`src/rtl/alu_ctrl_pkg.sv`:
```
// Shared definitions for the ALU arbiter/sequencer: FSM encodings, ALU input-select
// codes, the one-hot opcode set understood by the ALU, and an opcode legality check.
package alu_ctrl_pkg;

  localparam int OP_W = 7;

  typedef enum logic [1:0] {
    ST_IDLE = 2'b00,
    ST_LOAD = 2'b01,
    ST_WAIT = 2'b10,
    ST_RESP = 2'b11
  } state_t;

  // alu_in_sel is {persist, load, reset}
  localparam logic [2:0] IN_SEL_PERSIST = 3'b100;
  localparam logic [2:0] IN_SEL_LOAD    = 3'b010;
  localparam logic [2:0] IN_SEL_RESET   = 3'b001;

  localparam logic [OP_W-1:0] OP_ADD  = 7'b1000000;
  localparam logic [OP_W-1:0] OP_SUB  = 7'b0100000;
  localparam logic [OP_W-1:0] OP_AND  = 7'b0010000;
  localparam logic [OP_W-1:0] OP_OR   = 7'b0001000;
  localparam logic [OP_W-1:0] OP_XOR  = 7'b0000100;
  localparam logic [OP_W-1:0] OP_NOT  = 7'b0000010;
  localparam logic [OP_W-1:0] OP_PASS = 7'b0000001;

  function automatic logic is_onehot7(input logic [OP_W-1:0] op);
    logic [2:0] ones;
    ones = 3'd0;
    for (int i = 0; i < OP_W; i++) begin
      ones = ones + {2'b00, op[i]};
    end
    return ones == 3'd1;
  endfunction

endpackage

```
`src/rtl/alu_arbiter_if.sv`:
```
// Client-side request/response bus of the ALU arbiter. Both clients share one
// bundle; per-client fields are packed side by side, client i in slice i.
interface alu_arbiter_if #(
  parameter int W = 8
) ();
  import alu_ctrl_pkg::*;

  logic [1:0]        req_valid;
  logic [1:0]        req_ready;
  logic [2*OP_W-1:0] req_op;
  logic [2*W-1:0]    req_a;
  logic [2*W-1:0]    req_b;
  logic [1:0]        rsp_valid;
  logic [W-1:0]      rsp_data;
  logic              rsp_err;

  modport master (
    output req_valid, req_op, req_a, req_b,
    input  req_ready, rsp_valid, rsp_data, rsp_err
  );

  modport slave (
    input  req_valid, req_op, req_a, req_b,
    output req_ready, rsp_valid, rsp_data, rsp_err
  );

endinterface

```
`src/rtl/rr_arb2.sv`:
```
// Two-way round-robin picker: a lone requester wins outright, a tie goes to the
// client that did not win last time. Purely combinational.
module rr_arb2 (
  input  logic [1:0] req,
  input  logic       last_g,
  output logic [1:0] gnt,
  output logic       g
);

  always_comb begin
    g = 1'b0;
    if (req == 2'b11) begin
      g = ~last_g;
    end else if (req[1]) begin
      g = 1'b1;
    end
    gnt = (req == 2'b00) ? 2'b00 : (g ? 2'b10 : 2'b01);
  end

endmodule

```
`src/rtl/alu_arbiter.sv`:
```
// Arbitrates two clients onto the shared ALU, sequences load/wait/capture for the
// granted op and returns the result to the owner as a one-cycle response pulse.
module alu_arbiter
  import alu_ctrl_pkg::*;
#(
  parameter int ALU_LAT = 2,
  parameter int W       = 8
) (
  input  logic            clk,
  input  logic            rst,
  alu_arbiter_if.slave    bus,
  output logic            busy,
  output logic            alu_on,
  output logic [2:0]      alu_in_sel,
  output logic [W-1:0]    alu_num1,
  output logic [W-1:0]    alu_num2,
  output logic [OP_W-1:0] alu_out_sel,
  input  logic [W-1:0]    alu_out
);

  localparam logic [3:0] LAT_CNT = 4'(ALU_LAT);

  state_t          state_reg;
  state_t          state_next;
  logic            g_reg;
  logic            last_g_reg;
  logic [3:0]      cnt_reg;
  logic [W-1:0]    result_reg;
  logic            err_reg;
  logic [W-1:0]    num1_reg;
  logic [W-1:0]    num2_reg;
  logic [OP_W-1:0] sel_reg;

  logic [OP_W-1:0] op_arr [2];
  logic [W-1:0]    a_arr  [2];
  logic [W-1:0]    b_arr  [2];
  logic [1:0]      gnt;
  logic            g_pick;
  logic [1:0]      rsp_onehot;
  logic            any_req;
  logic            op_legal;

  for (genvar gi = 0; gi < 2; gi++) begin : g_client
    assign op_arr[gi]     = bus.req_op[OP_W*gi +: OP_W];
    assign a_arr[gi]      = bus.req_a[W*gi +: W];
    assign b_arr[gi]      = bus.req_b[W*gi +: W];
    assign rsp_onehot[gi] = (g_reg == 1'(gi));
  end

  rr_arb2 u_arb (
    .req    (bus.req_valid),
    .last_g (last_g_reg),
    .gnt    (gnt),
    .g      (g_pick)
  );

  assign any_req  = |bus.req_valid;
  assign op_legal = is_onehot7(op_arr[g_pick]);

  always_ff @(posedge clk) begin
    if (rst) begin
      state_reg <= ST_IDLE;
    end else begin
      state_reg <= state_next;
    end
  end

  always_comb begin
    state_next = state_reg;
    case (state_reg)
      ST_IDLE: if (any_req) state_next = op_legal ? ST_LOAD : ST_RESP;
      ST_LOAD: state_next = ST_WAIT;
      ST_WAIT: if (cnt_reg == 4'd0) state_next = ST_RESP;
      ST_RESP: state_next = ST_IDLE;
      default: state_next = ST_IDLE;
    endcase
  end

  // ALU operands are only written for legal ops, so an illegal request leaves
  // the ALU-facing registers exactly as the previous operation left them.
  always_ff @(posedge clk) begin
    if (rst) begin
      g_reg      <= 1'b0;
      last_g_reg <= 1'b1;
      cnt_reg    <= 4'd0;
      result_reg <= '0;
      err_reg    <= 1'b0;
      num1_reg   <= '0;
      num2_reg   <= '0;
      sel_reg    <= '0;
    end else begin
      case (state_reg)
        ST_IDLE: begin
          if (any_req) begin
            g_reg      <= g_pick;
            err_reg    <= ~op_legal;
            result_reg <= '0;
            if (op_legal) begin
              num1_reg <= a_arr[g_pick];
              num2_reg <= b_arr[g_pick];
              sel_reg  <= op_arr[g_pick];
            end
          end
        end
        ST_LOAD: cnt_reg <= LAT_CNT;
        ST_WAIT: begin
          if (cnt_reg == 4'd0) begin
            result_reg <= alu_out;
          end else begin
            cnt_reg <= cnt_reg - 4'd1;
          end
        end
        ST_RESP: last_g_reg <= g_reg;
        default: ;
      endcase
    end
  end

  // Outputs are forced to their reset values combinationally so they are clean
  // from the very first cycle rst is seen, even mid-operation.
  always_comb begin
    bus.req_ready = 2'b00;
    bus.rsp_valid = 2'b00;
    bus.rsp_data  = '0;
    bus.rsp_err   = 1'b0;
    busy          = 1'b0;
    alu_on        = 1'b0;
    alu_in_sel    = IN_SEL_RESET;
    alu_num1      = '0;
    alu_num2      = '0;
    alu_out_sel   = '0;
    if (!rst) begin
      alu_on      = 1'b1;
      busy        = (state_reg != ST_IDLE);
      alu_in_sel  = IN_SEL_PERSIST;
      alu_num1    = num1_reg;
      alu_num2    = num2_reg;
      alu_out_sel = sel_reg;
      case (state_reg)
        ST_IDLE: bus.req_ready = gnt;
        ST_LOAD: alu_in_sel = IN_SEL_LOAD;
        ST_RESP: begin
          bus.rsp_valid = rsp_onehot;
          bus.rsp_data  = err_reg ? '0 : result_reg;
          bus.rsp_err   = err_reg;
        end
        default: ;
      endcase
    end
  end

endmodule
```
`src/flat_wrapper.sv`:
```
// flat-port wrapper written by rule: the top's interface ports become plain ports
module alu_arbiter_flat import alu_ctrl_pkg::*;
#(
  parameter int ALU_LAT = 2,
  parameter int W       = 8
)
  (clk, rst, busy, alu_on, alu_in_sel, alu_num1, alu_num2, alu_out_sel, alu_out, bus_req_valid, bus_req_op, bus_req_a, bus_req_b, bus_req_ready, bus_rsp_valid, bus_rsp_data, bus_rsp_err);
  alu_arbiter_if #(.W(W)) bus_i ();
  input  logic clk;
  input  logic rst;
  output logic busy;
  output logic alu_on;
  output logic [2:0] alu_in_sel;
  output logic [W-1:0] alu_num1;
  output logic [W-1:0] alu_num2;
  output logic [OP_W-1:0] alu_out_sel;
  input  logic [W-1:0] alu_out;
  input wire logic [$bits(bus_i.req_valid)-1:0] bus_req_valid;
  input wire logic [$bits(bus_i.req_op)-1:0] bus_req_op;
  input wire logic [$bits(bus_i.req_a)-1:0] bus_req_a;
  input wire logic [$bits(bus_i.req_b)-1:0] bus_req_b;
  output wire logic [$bits(bus_i.req_ready)-1:0] bus_req_ready;
  output wire logic [$bits(bus_i.rsp_valid)-1:0] bus_rsp_valid;
  output wire logic [$bits(bus_i.rsp_data)-1:0] bus_rsp_data;
  output wire logic [$bits(bus_i.rsp_err)-1:0] bus_rsp_err;
  assign bus_i.req_valid = bus_req_valid;
  assign bus_i.req_op = bus_req_op;
  assign bus_i.req_a = bus_req_a;
  assign bus_i.req_b = bus_req_b;
  assign bus_req_ready = bus_i.req_ready;
  assign bus_rsp_valid = bus_i.rsp_valid;
  assign bus_rsp_data = bus_i.rsp_data;
  assign bus_rsp_err = bus_i.rsp_err;
  alu_arbiter #(.ALU_LAT(ALU_LAT), .W(W)) u_core (.clk(clk), .rst(rst), .bus(bus_i), .busy(busy), .alu_on(alu_on), .alu_in_sel(alu_in_sel), .alu_num1(alu_num1), .alu_num2(alu_num2), .alu_out_sel(alu_out_sel), .alu_out(alu_out));
endmodule
```
`config.mk`:
```
export PLATFORM = ihp-sg13g2
export DESIGN_NAME = alu_arbiter_flat
export DESIGN_NICKNAME = d
export VERILOG_FILES = /design/src/rtl/alu_ctrl_pkg.sv /design/src/rtl/alu_arbiter_if.sv /design/src/rtl/rr_arb2.sv /design/src/rtl/alu_arbiter.sv /design/src/flat_wrapper.sv
export SDC_FILE = /design/constraint.sdc
export NUM_CORES = 1
export LEC_CHECK = 0
export ABC_AREA = 0
export BUFFER_PORTS_ARGS = -buffer_cell sg13g2_buf_2
export CAP_MARGIN = 20
export CORE_MARGIN = 20
export CORE_UTILIZATION = 56
export DETAILED_ROUTE_END_ITERATION = 6
export GPL_TIMING_DRIVEN = 1
export PLACE_DENSITY_LB_ADDON = 0.3
export SYNTH_ARGS = -nofsm -noshare
export SYNTH_HDL_FRONTEND = slang
export SYNTH_SLANG_ARGS = --single-unit
```
`constraint.sdc`:
```
create_clock -name clk -period 2.61 [get_ports clk]
set_input_delay 0.3915 -clock clk [delete_from_list [all_inputs] [get_ports clk]]
set_output_delay 0.3915 -clock clk [all_outputs]
set_load 0.005 [all_outputs]
```
`ihp-sg13g2_excerpts/config.mk`:
```
# From ihp-sg13g2/config.mk (excerpt)
# A value set with ?= is a default, which the design's own settings replace.
export DONT_USE_CELLS += \
sg13g2_lgcp_1 \
sg13g2_sighold \
sg13g2_slgcp_1 \
sg13g2_dfrbp_2
export IO_PLACER_V ?= Metal2
export IO_PLACER_H ?= Metal3
export MIN_ROUTING_LAYER    ?= Metal2
export MAX_ROUTING_LAYER    ?= Metal5
```
`ihp-sg13g2_excerpts/tech.lef`:
```
# From ihp-sg13g2/lef/sg13g2_tech.lef (excerpt)
LAYER Metal2
  TYPE ROUTING ;
  DIRECTION VERTICAL ;
  PITCH 0.48 ;
  WIDTH 0.20 ;
END Metal2
LAYER Metal3
  TYPE ROUTING ;
  DIRECTION HORIZONTAL ;
  PITCH 0.42 ;
  WIDTH 0.20 ;
END Metal3
LAYER Metal4
  TYPE ROUTING ;
  DIRECTION VERTICAL ;
  PITCH 0.48 ;
  WIDTH 0.20 ;
END Metal4
LAYER Metal5
  TYPE ROUTING ;
  DIRECTION HORIZONTAL ;
  PITCH 0.42 ;
  WIDTH 0.20 ;
END Metal5
# From ihp-sg13g2/lef/sg13g2_stdcell.lef (excerpt)
SITE CoreSite
  CLASS CORE ;
  SIZE 0.48 BY 3.78 ;
END CoreSite
```
`ihp-sg13g2_excerpts/setRC.tcl`:
```
# From ihp-sg13g2/setRC.tcl (excerpt)
# Resistance in kohm and capacitance in pF, per um of wire. Final timing uses extracted values instead.
set_layer_rc -layer Metal2 -resistance 2.53519E-03 -capacitance 1.69121E-04
set_layer_rc -layer Metal3 -resistance 1.54329E-03 -capacitance 1.82832E-04
set_layer_rc -layer Metal4 -resistance 6.31424E-04 -capacitance 1.66454E-04
set_layer_rc -layer Metal5 -resistance 6.84051E-04 -capacitance 8.57431E-05
set_wire_rc -signal -resistance 2.07259E-03 -capacitance 1.73072E-04
set_wire_rc -clock -resistance 2.48603E-03 -capacitance 1.44812E-04
```
`ihp-sg13g2_excerpts/cells.lib`:
```
/* Excerpt of the cell library that the flow read, with its values unchanged. It holds, for a
   selection of cell families, the type with the most total area after synthesis of run 1. It also
   covers part of the worst setup path after layout of run 1. Delay tables are given for some arcs
   of that path, cut to the rows and columns near its slews and loads. Other cells, attributes and
   tables are omitted. */
/* ihp-sg13g2/lib/sg13g2_stdcell_typ_1p20V_25C.lib */
library (sg13g2_stdcell_typ_1p20V_25C) {
  delay_model : table_lookup;
  capacitive_load_unit (1,pf);
  leakage_power_unit : "1pW";
  time_unit : "1ns";
  voltage_unit : "1V";
  nom_temperature : 25;
  nom_voltage : 1.2;
  operating_conditions (sg13g2_stdcell_typ_1p20V_25C) {
    process : 1;
    temperature : 25;
    voltage : 1.2;
  }
  lu_table_template (TIMING_DELAY_7x7ds1) {
    variable_1 : input_net_transition;
    variable_2 : total_output_net_capacitance;
  }
  cell (sg13g2_a21oi_1) {
    area : 9.072;
    cell_leakage_power : 114.477;
    pin (Y) {
      direction : "output";
      function : "!((A1*A2)+B1)";
      max_capacitance : 0.3;
    }
    pin (A1) {
      direction : "input";
      capacitance : 0.00301392;
    }
    pin (A2) {
      direction : "input";
      capacitance : 0.00304949;
    }
    pin (B1) {
      direction : "input";
      capacitance : 0.00287829;
    }
  }
  cell (sg13g2_and2_1) {
    area : 9.072;
    pin (X) {
      direction : "output";
      function : "(A*B)";
      max_capacitance : 0.3;
      timing () {
        related_pin : "B";
        timing_sense : positive_unate;
        timing_type : combinational;
        cell_rise (TIMING_DELAY_7x7ds1) {
          index_1 ("0.3294, 0.6408");
          index_2 ("0.001, 0.0234");
          values ( \
            "0.153264, 0.226618", \
            "0.194895, 0.275986" \
          );
        }
      }
    }
    pin (A) {
      direction : "input";
      capacitance : 0.00254256;
    }
    pin (B) {
      direction : "input";
      capacitance : 0.00253612;
    }
  }
  cell (sg13g2_buf_2) {
    area : 9.072;
    pin (X) {
      direction : "output";
      function : "A";
      max_capacitance : 0.6;
      timing () {
        related_pin : "A";
        timing_sense : positive_unate;
        timing_type : combinational;
        cell_rise (TIMING_DELAY_7x7ds1) {
          index_1 ("0.0186, 0.0966");
          index_2 ("0.001, 0.0468");
          values ( \
            "0.0560683, 0.126202", \
            "0.0935084, 0.164723" \
          );
        }
      }
    }
    pin (A) {
      direction : "input";
      capacitance : 0.00261926;
    }
  }
  cell (sg13g2_dfrbpq_1) {
    area : 48.9888;
    cell_leakage_power : 510.516;
    pin (Q) {
      direction : "output";
      function : "IQ";
      max_capacitance : 0.3;
      timing () {
        related_pin : "CLK";
        timing_sense : non_unate;
        timing_type : rising_edge;
        cell_rise (TIMING_DELAY_7x7ds1) {
          index_1 ("0.0186, 0.0966");
          index_2 ("0.001, 0.0234");
          values ( \
            "0.156312, 0.221556", \
            "0.193883, 0.259702" \
          );
        }
      }
    }
    pin (CLK) {
      direction : "input";
      capacitance : 0.00276968;
    }
    pin (D) {
      direction : "input";
      capacitance : 0.00141962;
    }
    pin (RESET_B) {
      direction : "input";
      capacitance : 0.00508666;
    }
    ff (IQ,IQN) {
      clear : "RESET_B'";
      clocked_on : "CLK";
      next_state : "D";
    }
  }
  cell (sg13g2_nand2_1) {
    area : 7.2576;
    cell_leakage_power : 81.2456;
    pin (Y) {
      direction : "output";
      function : "!(A*B)";
      max_capacitance : 0.3;
      timing () {
        related_pin : "B";
        timing_sense : negative_unate;
        timing_type : combinational;
        cell_fall (TIMING_DELAY_7x7ds1) {
          index_1 ("0.0186, 0.0966");
          index_2 ("0.0234, 0.039");
          values ( \
            "0.128175, 0.191859", \
            "0.16506, 0.229528" \
          );
        }
      }
    }
    pin (A) {
      direction : "input";
      capacitance : 0.00288593;
    }
    pin (B) {
      direction : "input";
      capacitance : 0.00297812;
    }
  }
  cell (sg13g2_nor3_1) {
    area : 9.072;
    pin (Y) {
      direction : "output";
      function : "!(A+B+C)";
      max_capacitance : 0.3;
      timing () {
        related_pin : "C";
        timing_sense : negative_unate;
        timing_type : combinational;
        cell_rise (TIMING_DELAY_7x7ds1) {
          index_1 ("0.0186, 0.0966, 0.174");
          index_2 ("0.001, 0.0234, 0.039");
          values ( \
            "0.05497, 0.255903, 0.392517", \
            "0.079928, 0.28532, 0.42247", \
            "0.0963977, 0.315647, 0.452484" \
          );
        }
      }
    }
    pin (A) {
      direction : "input";
      capacitance : 0.00301098;
    }
    pin (B) {
      direction : "input";
      capacitance : 0.00302226;
    }
    pin (C) {
      direction : "input";
      capacitance : 0.00289876;
    }
  }
}
```
Use of the excerpt's cells after synthesis of run 1:

Instances and area
* dfrbpq_1: count 40, area 1959.6 sq um
* nand2_1: count 55, area 399.2 sq um
* a21oi_1: count 38, area 344.7 sq um
* nor3_1: count 13, area 117.9 sq um
* and2_1: count 12, area 108.9 sq um
* buf_2: count 1, area 9.1 sq um
* other types (26): count 160, area 1687.4 sq um
* total: count 319, area 4626.7 sq um

Slew, load and delay along the final worst setup path of run 1:

Extracted parasitics: loads include the wires, and delays are computed at the effective capacitance, not at the whole load.

* kind: reg-to-output
* clock arrival at the launching flip-flop: 0.2156 ns

Arcs
* dfrbpq_1: timing arc CLK to Q, edges rise to rise, input wire delay 0.0000 ns, input transition 0.0372 ns, load capacitance 0.0215 pF, cell delay 0.2248 ns, arrival at the output 0.4404 ns
* nand2_1: timing arc B to Y, edges rise to fall, input wire delay 0.0004 ns, input transition 0.0944 ns, load capacitance 0.0287 pF, cell delay 0.1859 ns, arrival at the output 0.6268 ns
* nor3_1: timing arc C to Y, edges fall to rise, input wire delay 0.0002 ns, input transition 0.1721 ns, load capacitance 0.0368 pF, cell delay 0.4320 ns, arrival at the output 1.0589 ns
* and2_1: timing arc B to X, edges rise to rise, input wire delay 0.0008 ns, input transition 0.4803 ns, load capacitance 0.0045 pF, cell delay 0.1856 ns, arrival at the output 1.2452 ns
* buf_2: timing arc A to X, edges rise to rise, input wire delay 0.0000 ns, input transition 0.0433 ns, load capacitance 0.0084 pF, cell delay 0.0792 ns, arrival at the output 1.3245 ns

* data arrival time: 1.3246 ns
* data required time: 2.2185 ns
* setup slack: 0.8939 ns

==> results by group, run 1 <==
Synthesis
  • Post-synthesis simple-gate area fraction: 0.3024
  • Xor-xnor portion of the synthesized cell area: 0.02824
  • Netlist cell types: 32
  • Most common cell in the netlist: nand2_1
  • Predominant post-synthesis flop cell: dfrbpq_1
  • Main combinational cell family by area after synthesis: simple AND/OR/NAND/NOR gates
  • Synth area leader: dfrbpq_1
  • Compound-gate portion of the synthesized area: 0.1125
  • Mux cell area share after synthesis: 0.08314
  • Synth warnings: 1
  • Synth area leaders: dfrbpq_1 42%, nand2_1 8.6%, a21oi_1 7.5%, mux2_1 7.5%, nor2b_1 4.3%
  • Commonest cells post-synth: 55 x nand2_1, 40 x dfrbpq_1, 38 x a21oi_1
  • Mapped Area: 4627 um2
  • Synth top area share: 0.4235
  • Seq/Total Area, Yosys: 0.4235
  • Number of synthesized register bits: 40
  • Avg Cell Area, Syn: 14.50 um2
  • Post-Syn Instances: 319

Finish
  • Antenna fix cells: 0
  • Final Core Density: 0.7529
  • Layout Nets: 531
  • Filler instances: 374
  • Area delta synth->final: 28.35%
  • Layout cell share with drive strength beyond 1: 0.2378

Clocking
  • Clk slew on worst S/H paths: 0.04 ns
  • CTS Hold Buffers Added: 0
  • TritonCTS clock tree: built
  • Clk buf depth: 2
  • Clock Sink Count: 40
  • Post-cts resize count: 0
  • H-tree Lvls: 3
  • CTS root buffer: buf_4
  • Worst skew pair latency: 0.22 ns
  • Post-CTS Setup Bufs: 0
  • CTS buffer count: 9

Critical path
  • Slowest CP cell: nor3_1
  • CP Capture Type: output port
  • Crit path kind: reg -> out
  • Arr. time, crit path: 1.32 ns
  • Crit-path cells: nand2_1, nor3_1, and2_1, buf_2
  • Worst setup SP type: flip-flop
  • WP data required: 2.22 ns
  • Slowest stage delay, CP: 0.43 ns
  • Critical-path maximum fanout: 8

STA
  • Max frequency: 582.7 MHz
  • Final setup viols: 0
  • Worst slew pin tran: 0.4803 ns
  • Unrepaired setup endpoints after global routing: false
  • Layout Skew: 0.004029 ns
  • Final Critical Period: 1.716 ns
  • Final setup margin: 0.8939 ns
  • Setup_tns: 0 ns
  • Slew Limit Headroom: 0.8084
  • Max-fanout violation count: 0
  • Final hold violations: 0
  • Slew Viols, Final: 0
  • Final Cycle Share: 0.6575

GRT
  • GRT Residual Overflow: 0
  • Initial antenna violation count: 0
  • Pin count of the biggest net entering global routing: 9
  • First-pass GRT wire length: 16.47 mm
  • GRT Metal3 Usage: 0.1259
  • Busiest grt layer: Metal2
  • Metal4 Use GR: 0
  • All-Layer GR Usage: 0.08388
  • GR Layer Usage Metal2: 0.2221
  • Vias in the first global route: 2686

Routing
  • Drt drc: 0
  • Post-route ant nets: 0
  • Via-to-Cell Ratio: 5.433
  • Final wirelength: 10.31 mm
  • Pre-antenna DRT Iters: 4
  • Vias: 2559
  • Wirelength per Cell: 21.90 um
  • 1st-iter DRT viols: 133

Worst hold path
  • Worst min path class: reg -> reg

Placed design
  • Placer Congestion: 0.5788
  • Post-DP HPWL: 8.732 mm
  • Port bufs: 98
  • Worst slack, placed: 0.6949 ns

Floorplan
  • # rows: 23
  • Die X: 130.9 um
  • Initial Util: 0.5866
  • # Taps: 0
  • Core ar.: 7887 um2
  • Die height: 130.9 um
  • # IOs: 99
  • Die area: 17130 um2

Run
  • Max cap viols: 0

Pwr
  • Power Density: 229.6 nW/um2
  • Tot Pwr: 1.364 mW
  • Leakage: 153.9 nW
  • Peak supply drop: 1.941 mV

Outcome
  • Status: complete, no violations
critical path: cells and delay by family (launching register included):
kind                   cells  cell delay [ns]
DFF                        1             0.22
buffers and inverters      1             0.08
and+or+nand+nor            3             0.81
layout by cell type (no fill, tap or decap), types with 2 or more instances in the layout:
| cell type | synthesis | routed |
|---|---|---|
| nor2b_1 | 22 | 22 |
| mux2_2 | 2 | 2 |
| buf_4 | 0 | 9 |
| nand3b_1 | 3 | 3 |
| xnor2_1 | 7 | 7 |
| a21oi_1 | 38 | 38 |
| tiehi | 1 | 40 |
| mux2_1 | 19 | 19 |
| nand2_1 | 55 | 55 |
| xor2_1 | 2 | 2 |
| buf_2 | 1 | 98 |
| dfrbpq_1 | 40 | 40 |
| nor4_1 | 2 | 2 |
| nor2_1 | 22 | 22 |
| a221oi_1 | 3 | 3 |
| nand2b_2 | 2 | 2 |
| or3_1 | 2 | 2 |
| nor3_1 | 13 | 13 |
| o21ai_1 | 12 | 12 |
| and2_1 | 12 | 12 |
| nand2b_1 | 7 | 7 |
| nand3_1 | 18 | 18 |
| buf_1 | 15 | 24 |
| inv_1 | 11 | 11 |
report_power, final:
part           internal [mW]  total [mW]  switching, mW
Sequential             0.868       0.879         0.0109
Clock                  0.126       0.253          0.127
Combinational          0.103       0.232          0.129
Total                   1.10        1.36          0.267
metrics by stage:
| step | hold slack (ns) | cell area, um2 | std cells |
|---|---|---|---|
| after floorplan | 0.2720 | 4910 | 358 |
| after global placement | 0.2829 | 5808 | 462 |
| after detailed placement | 0.2879 | 5808 | 462 |
| after CTS | 0.3045 | 5939 | 471 |
| after global routing | 0.3233 | 5939 | 471 |
| final | 0.2997 | 5939 | 471 |
kinds of logic after synthesis:
family / count (synthesis)
other: 1
muxes: 21
DFF: 40
and+or+nand+nor: 164
AOI/OAI and AO/OA: 55
buffers and inverters: 29
xor gates and xnor gates: 9
area by class of cell:
cell class / instances / area [um2] / share of cell area
clock buffer: 9 / 130.6 / 0.02200
tie: 40 / 290.3 / 0.04888
sequential: 40 / 1960 / 0.3300
multi-input combinational: 249 / 2435 / 0.4100
timing repair buffer: 122 / 1063 / 0.1790
inverter: 11 / 59.88 / 0.01008
path summary, 6_finish.rpt:
kind / end / slack [ns] / from / cells past startpoint
min reg2reg: u_core.result_reg[6]$_SDFFE_PP0P_ / 0.30 / u_core.result_reg[6]$_SDFFE_PP0P_ / 2
max reg2reg: u_core.num1_reg[0]$_SDFFE_PP0P_ / 0.93 / u_core.state_reg[0]$_SDFFE_PP0P_ / 7
max: bus_rsp_data[7] / 0.89 / u_core.state_reg[0]$_SDFFE_PP0P_ / 4
min: u_core.result_reg[6]$_SDFFE_PP0P_ / 0.30 / u_core.result_reg[6]$_SDFFE_PP0P_ / 2
metal layers:
| layer | up-vias | part of all wire | wire (um) |
|---|---|---|---|
| Metal1 | 1370 | - | - |
| Metal5 | - | 0 | 0 |
| Metal4 | 0 | 0.020 | 202 |
| Metal2 | 1136 | 0.56 | 5750 |
| Metal3 | 53 | 0.42 | 4361 |
Power figures use the tool's default switching activity.
==> run 2, diff against run 1 <==
- CORE_UTILIZATION: 56 -> 52
- clock period: 2.61 -> 1.6 ns (I/O delays scaled with it)
==> results by group, run 2 (synthesis results as in run 1) <==
Outcome
  • Status: complete, no violations

Routing
  • Wirelength per Cell: 22.05 um (+0.70%)
  • Vias: 2527 (-1.3%)
  • Post-route ant nets: 0 (unchanged)
  • Pre-antenna DRT Iters: 4 (unchanged)
  • Via-to-Cell Ratio: 5.298 (-2.5%)
  • DR WL Metal3: 4.466 mm (+2.4%)
  • Final wirelength: 10.52 mm (+2.0%)
  • WL Metal2: 5.902 mm (+2.6%)
  • 1st-iter DRT viols: 150 (+13%)
  • Routed length on Metal4: 144 um (-29%)
  • Drt drc: 0 (unchanged)

Placed design
  • Placer Congestion: 0.5574 (-3.7%)
  • Port bufs: 98 (unchanged)
  • Post-DP HPWL: 8.958 mm (+2.6%)
  • Post-DP Area: 5857 um2 (+0.84%)

Floorplan
  • # Taps: 0 (unchanged)
  • Die area: 18040 um2 (+5.3%)
  • Die height: 134.3 um (+2.6%)
  • Die X: 134.3 um (+2.6%)
  • Core ar.: 8535 um2 (+8.2%)
  • # rows: 24 (+4.3%)
  • Initial Util: 0.5421 (-0.04452)
  • # IOs: 99 (unchanged)

STA
  • Final hold violations: 0 (unchanged)
  • Unrepaired setup endpoints after global routing: false
  • Final Cycle Share: 0.9232
  • Final Critical Period: 1.477 ns
  • Final setup viols: 0 (unchanged)
  • Slew Limit Headroom: 0.9032 (+0.09474)
  • Layout Skew: 0.004859 ns (+0.0008305 ns)
  • Max-fanout violation count: 0 (unchanged)
  • Worst slew pin tran: 0.2428 ns (-0.2375 ns)
  • Max frequency: 677.0 MHz
  • Setup_tns: 0 ns (unchanged)
  • Slew Viols, Final: 0 (unchanged)

Critical path
  • Worst setup SP type: flip-flop
  • Critical-path maximum fanout: 6 (-2)
  • Launching point of the worst reg2reg path: u_core.last_g_reg$_SDFFE_PP1P_
  • Reg2Reg Setup Slack: 0.12 ns (-0.81 ns)
  • FF-to-FF End: u_core.num1_reg[1]$_SDFFE_PP0P_
  • WP data required: 1.70 ns (-0.52 ns)
  • Crit path kind: reg -> reg
  • Reg2Reg Depth: 8 (+1)
  • Arr. time, crit path: 1.58 ns (+0.26 ns)
  • CP Capture Type: flip-flop

Finish
  • Layout Nets: 537 (+1.1%)
  • Area delta synth->final: 29.80%
  • Commonest cells after routing, fill and taps aside: 101 x buf_2, 55 x nand2_1, 40 x dfrbpq_1, 40 x tiehi, 38 x a21oi_1
  • Layout cell share with drive strength beyond 1: 0.2453 (+0.007491)
  • Cell area after layout: 6006 um2 (+1.1%)
  • Final Core Density: 0.7037 (-0.04928)
  • Commonest non-fill, non-tap cell in the layout: buf_2
  • Antenna fix cells: 0 (unchanged)

GRT
  • Initial antenna violation count: 0 (unchanged)
  • Vias in the first global route: 2631 (-2.0%)
  • GRT Residual Overflow: 0 (unchanged)
  • Pin count of the biggest net entering global routing: 9 (unchanged)
  • First-pass GRT wire length: 16.69 mm (+1.3%)
  • All-Layer GR Usage: 0.08262 (-0.001261)

Clocking
  • CTS Hold Buffers Added: 0 (unchanged)
  • Worst skew pair latency: 0.22 ns (about the same)
  • Post-cts resize count: 0 (unchanged)
  • Clk buf depth: 2 (unchanged)
  • CTS root buffer: buf_4
  • H-tree Lvls: 3 (unchanged)
  • TritonCTS clock tree: built
  • Clk slew on worst S/H paths: 0.04 ns (about the same)
  • Clock Sink Count: 40 (unchanged)
  • Post-CTS Setup Bufs: 0 (unchanged)
  • CTS buffer count: 9 (unchanged)

Worst hold path
  • Worst min path class: in -> reg
  • Hold EP: u_core.result_reg[5]$_SDFFE_PP0P_
  • Hold Path Depth: 3 (+1)
  • Hold path start: alu_out[5]

Pwr
  • Peak supply drop: 3.812 mV (+96%)
  • Power Density: 373.0 nW/um2 (+62%)
  • Leakage: 190.5 nW (+24%)

Run
  • Max cap viols: 0 (unchanged)
==> run 2: worst max path at each step <==
stage                                           from                         endpoint  slack (ns)  depth (start not counted)
floorplan                              bus_req_op[0]   u_core.sel_reg[1]$_SDFFE_PP0P_        0.24                          8
global placement                    bus_req_valid[0]   u_core.sel_reg[5]$_SDFFE_PP0P_        0.09                          9
detailed placement                  bus_req_valid[0]  u_core.num1_reg[1]$_SDFFE_PP0P_        0.05                          9
CTS                 u_core.state_reg[0]$_SDFFE_PP0P_                  bus_rsp_data[1]        0.04                          4
global route          u_core.last_g_reg$_SDFFE_PP1P_  u_core.num1_reg[2]$_SDFFE_PP0P_        0.03                          8
finish                u_core.last_g_reg$_SDFFE_PP1P_  u_core.num1_reg[1]$_SDFFE_PP0P_        0.12                          8
==> run 2: cell type report <==
class / count / area [um2]
flip-flops and latches: 40 / 1960
tie cells: 40 / 290.3
repair buffers: 128 / 1112
clock buffers: 9 / 130.6
inverters: 11 / 59.88
multi-input cells: 249 / 2453
fillers: 428 / 2529
==> run 2: metrics by stage <==
stage	instances	hold slack (ns)	setup slack (ns)	power, mW
2_1_floorplan	358	0.2720	0.2379	1.691
3_3_place_gp	468	0.2831	0.08594	1.819
3_5_place_dp	468	0.2886	0.04655	1.828
4_1_cts	477	0.1927	0.03575	2.246
5_1_grt	477	0.1886	0.03390	2.338
6_report	477	0.2043	0.1229	2.240
==> run 2: power breakdown <==
group | internal [mW] | switching [mW]
Combinational | 0.172 | 0.213
Sequential | 1.42 | 0.0174
Clock | 0.206 | 0.216
==> run 2: metal layers <==
layer,GRT usage,vias to the layer above,share of wire
Metal1,-,1379,-
Metal2,0.2140,1106,0.56
Metal3,0.1274,40,0.42
Metal4,0,2,0.014
Metal5,0,-,0.00048
==> run 2: critical path, cell delays in order, from the launching register on <==
cell and delay (ns):
dfrbpq_1 0.20, and2_1 0.09, o21ai_1 0.20, nand3_1 0.15
mux2_1 0.14, a22oi_1 0.13, nand2b_2 0.11, buf_1 0.17
mux2_1 0.17
==> run 3, diff against run 2 <==
- CTS_CLUSTER_DIAMETER: unset -> 40
- PLACE_DENSITY_LB_ADDON: 0.3 -> 0.08
==> results by group, run 3 (synthesis results as in run 1) <==
Pwr
  • Power Density: 373.7 nW/um2 (+0.19%)
  • Peak supply drop: 5.817 mV (+53%)
  • Leakage: 187.0 nW (-1.8%)

STA
  • Slew Limit Headroom: 0.9184 (+0.01520)
  • Final setup margin: 0.1789 ns (+0.05600 ns)
  • Setup_tns: 0 ns (unchanged)
  • Max frequency: 703.7 MHz (+3.9%)
  • Final setup viols: 0 (unchanged)
  • Final Cycle Share: 0.8882 (-0.03500)
  • Final hold slack: 0.1940 ns (-0.01034 ns)
  • Final Critical Period: 1.421 ns (-0.05600 ns)
  • Slew Viols, Final: 0 (unchanged)
  • Worst slew pin tran: 0.2046 ns (-0.03811 ns)
  • Max-fanout violation count: 0 (unchanged)
  • Layout Skew: 0.003293 ns (-0.001566 ns)
  • Unrepaired setup endpoints after global routing: false
  • Final hold violations: 0 (unchanged)

Floorplan
  • Die height: 134.3 um (unchanged)
  • Die area: 18040 um2 (unchanged)
  • # IOs: 99 (unchanged)
  • Die X: 134.3 um (unchanged)
  • # rows: 24 (unchanged)
  • # Taps: 0 (unchanged)
  • Core ar.: 8535 um2 (unchanged)
  • Initial Util: 0.5421 (unchanged)

Finish
  • Seq. cell area: 1960 um2 (unchanged)
  • Layout Nets: 539 (+0.37%)
  • Filler instances: 437 (+2.1%)
  • Area delta synth->final: 29.73% (about the same)
  • Antenna fix cells: 0 (unchanged)
  • Commonest non-fill, non-tap cell in the layout: buf_2
  • Layout cell share with drive strength beyond 1: 0.2401 (-0.005200)
  • Multi-input logic area: 2435 um2 (-0.74%)
  • Commonest cells after routing, fill and taps aside: 101 x buf_2, 55 x nand2_1, 40 x dfrbpq_1, 40 x tiehi, 38 x a21oi_1

Critical path
  • Critical path startpoint: u_core.state_reg[0]$_SDFFE_PP0P_
  • WP data required: 1.69 ns (about the same)
  • Worst setup SP type: flip-flop
  • CP Capture Type: flip-flop
  • Crit path kind: reg -> reg
  • Critical-path maximum fanout: 7 (+1)
  • FF-to-FF End: u_core.sel_reg[1]$_SDFFE_PP0P_
  • Arr. time, crit path: 1.51 ns (-0.07 ns)
  • Reg2Reg Setup Slack: 0.18 ns (+0.06 ns)
  • Reg2Reg Depth: 7 (-1)
  • Launching point of the worst reg2reg path: u_core.state_reg[0]$_SDFFE_PP0P_

Clocking
  • Worst skew pair latency: 0.22 ns (about the same)
  • CTS Hold Buffers Added: 0 (unchanged)
  • CTS buffer count: 9 (unchanged)
  • Clk slew on worst S/H paths: 0.04 ns (about the same)
  • Clk buf depth: 2 (unchanged)
  • TritonCTS clock tree: built
  • Post-cts resize count: 0 (unchanged)
  • Post-CTS Setup Bufs: 0 (unchanged)
  • CTS root buffer: buf_4
  • Clock Sink Count: 40 (unchanged)
  • H-tree Lvls: 3 (unchanged)

Worst hold path
  • Hold Path Depth: 3 (unchanged)
  • Worst min path class: in -> reg
  • Hold EP: u_core.result_reg[2]$_SDFFE_PP0P_
  • Hold path start: alu_out[2]

Routing
  • Wirelength per Cell: 22.01 um (-0.19%)
  • Vias: 2595 (+2.7%)
  • Via-to-Cell Ratio: 5.418 (+2.3%)
  • Drt drc: 0 (unchanged)
  • 1st-iter DRT viols: 161 (+7.3%)
  • Pre-antenna DRT Iters: 4 (unchanged)
  • Final wirelength: 10.54 mm (+0.23%)
  • Post-route ant nets: 0 (unchanged)

GRT
  • All-Layer GR Usage: 0.08170 (-0.0009142)
  • Busiest grt layer: Metal2
  • GRT Metal3 Usage: 0.1190 (-0.008360)
  • First-pass GRT wire length: 16.16 mm (-3.1%)
  • Vias in the first global route: 2601 (-1.1%)
  • Pin count of the biggest net entering global routing: 9 (unchanged)
  • Metal4 Use GR: 0 (unchanged)
  • GRT Residual Overflow: 0 (unchanged)
  • GR Layer Usage Metal2: 0.2209 (+0.006904)
  • Initial antenna violation count: 0 (unchanged)

Outcome
  • Status: complete, no violations

Placed design
  • Placer Congestion: 0.5476 (-1.8%)
  • Port bufs: 98 (unchanged)
  • Post-DP HPWL: 8.806 mm (-1.7%)
  • Worst slack, placed: 0.04095 ns (-0.005591 ns)

Run
  • Max cap viols: 0 (unchanged)
-- run 3: changes by cell type in the layout (fill, tap and decap cells not counted), sizes merged --
| cell | previous run | this run |
|---|---|---|
| buf | 137 | 139 |
-- run 3: cell type report --
class	count	area share
Tie cell	40	0.04837
Multi-Input combinational cell	249	0.4057
Inverter	11	0.009976
Timing Repair Buffer	130	0.1877
Clock buffer	9	0.02177
Sequential cell	40	0.3265
-- run 3: layer usage --
metal   routed length [um]  vias to the layer above
Metal2                5767                     1144
Metal3                4512                       60
Metal1                   -                     1387
Metal4                 253                        4
Metal5                   9                        -
-- run 3: critical path: stages, from the launching register on --
cell and delay [ns]:
dfrbpq_1 0.23, nor2_1 0.20, nand2b_2 0.16, nand3b_1 0.18, buf_1 0.13, nor4_1 0.16
buf_1 0.14, a221oi_1 0.09
-- run 3: per-stage QoR --
step	power (mW)	instances	area, um2	utilization
after floorplan	1.691	358	4910	-
after global placement	1.822	470	5871	0.6879
after detailed placement	1.832	470	5871	0.6879
after CTS	2.257	479	6002	0.7032
after global routing	2.339	479	6002	0.7032
final	2.243	479	6002	0.7032
-- run 3: worst max-delay path by stage --
| stage | to | slack, ns | depth (start not counted) |
|---|---|---|---|
| finish | u_core.sel_reg[1]$_SDFFE_PP0P_ | 0.18 | 7 |
| CTS | u_core.sel_reg[1]$_SDFFE_PP0P_ | 0.17 | 7 |
| floorplan | u_core.sel_reg[1]$_SDFFE_PP0P_ | 0.24 | 8 |
| global placement | u_core.sel_reg[1]$_SDFFE_PP0P_ | 0.11 | 9 |
| global route | u_core.sel_reg[1]$_SDFFE_PP0P_ | 0.04 | 7 |
| detailed placement | u_core.sel_reg[1]$_SDFFE_PP0P_ | 0.04 | 9 |
-- run 3: report_power, final --
part	internal (mW)	switching (mW)
Sequential	1.42	0.0182
Clock	0.206	0.218
Combinational	0.172	0.213
Total	1.79	0.449
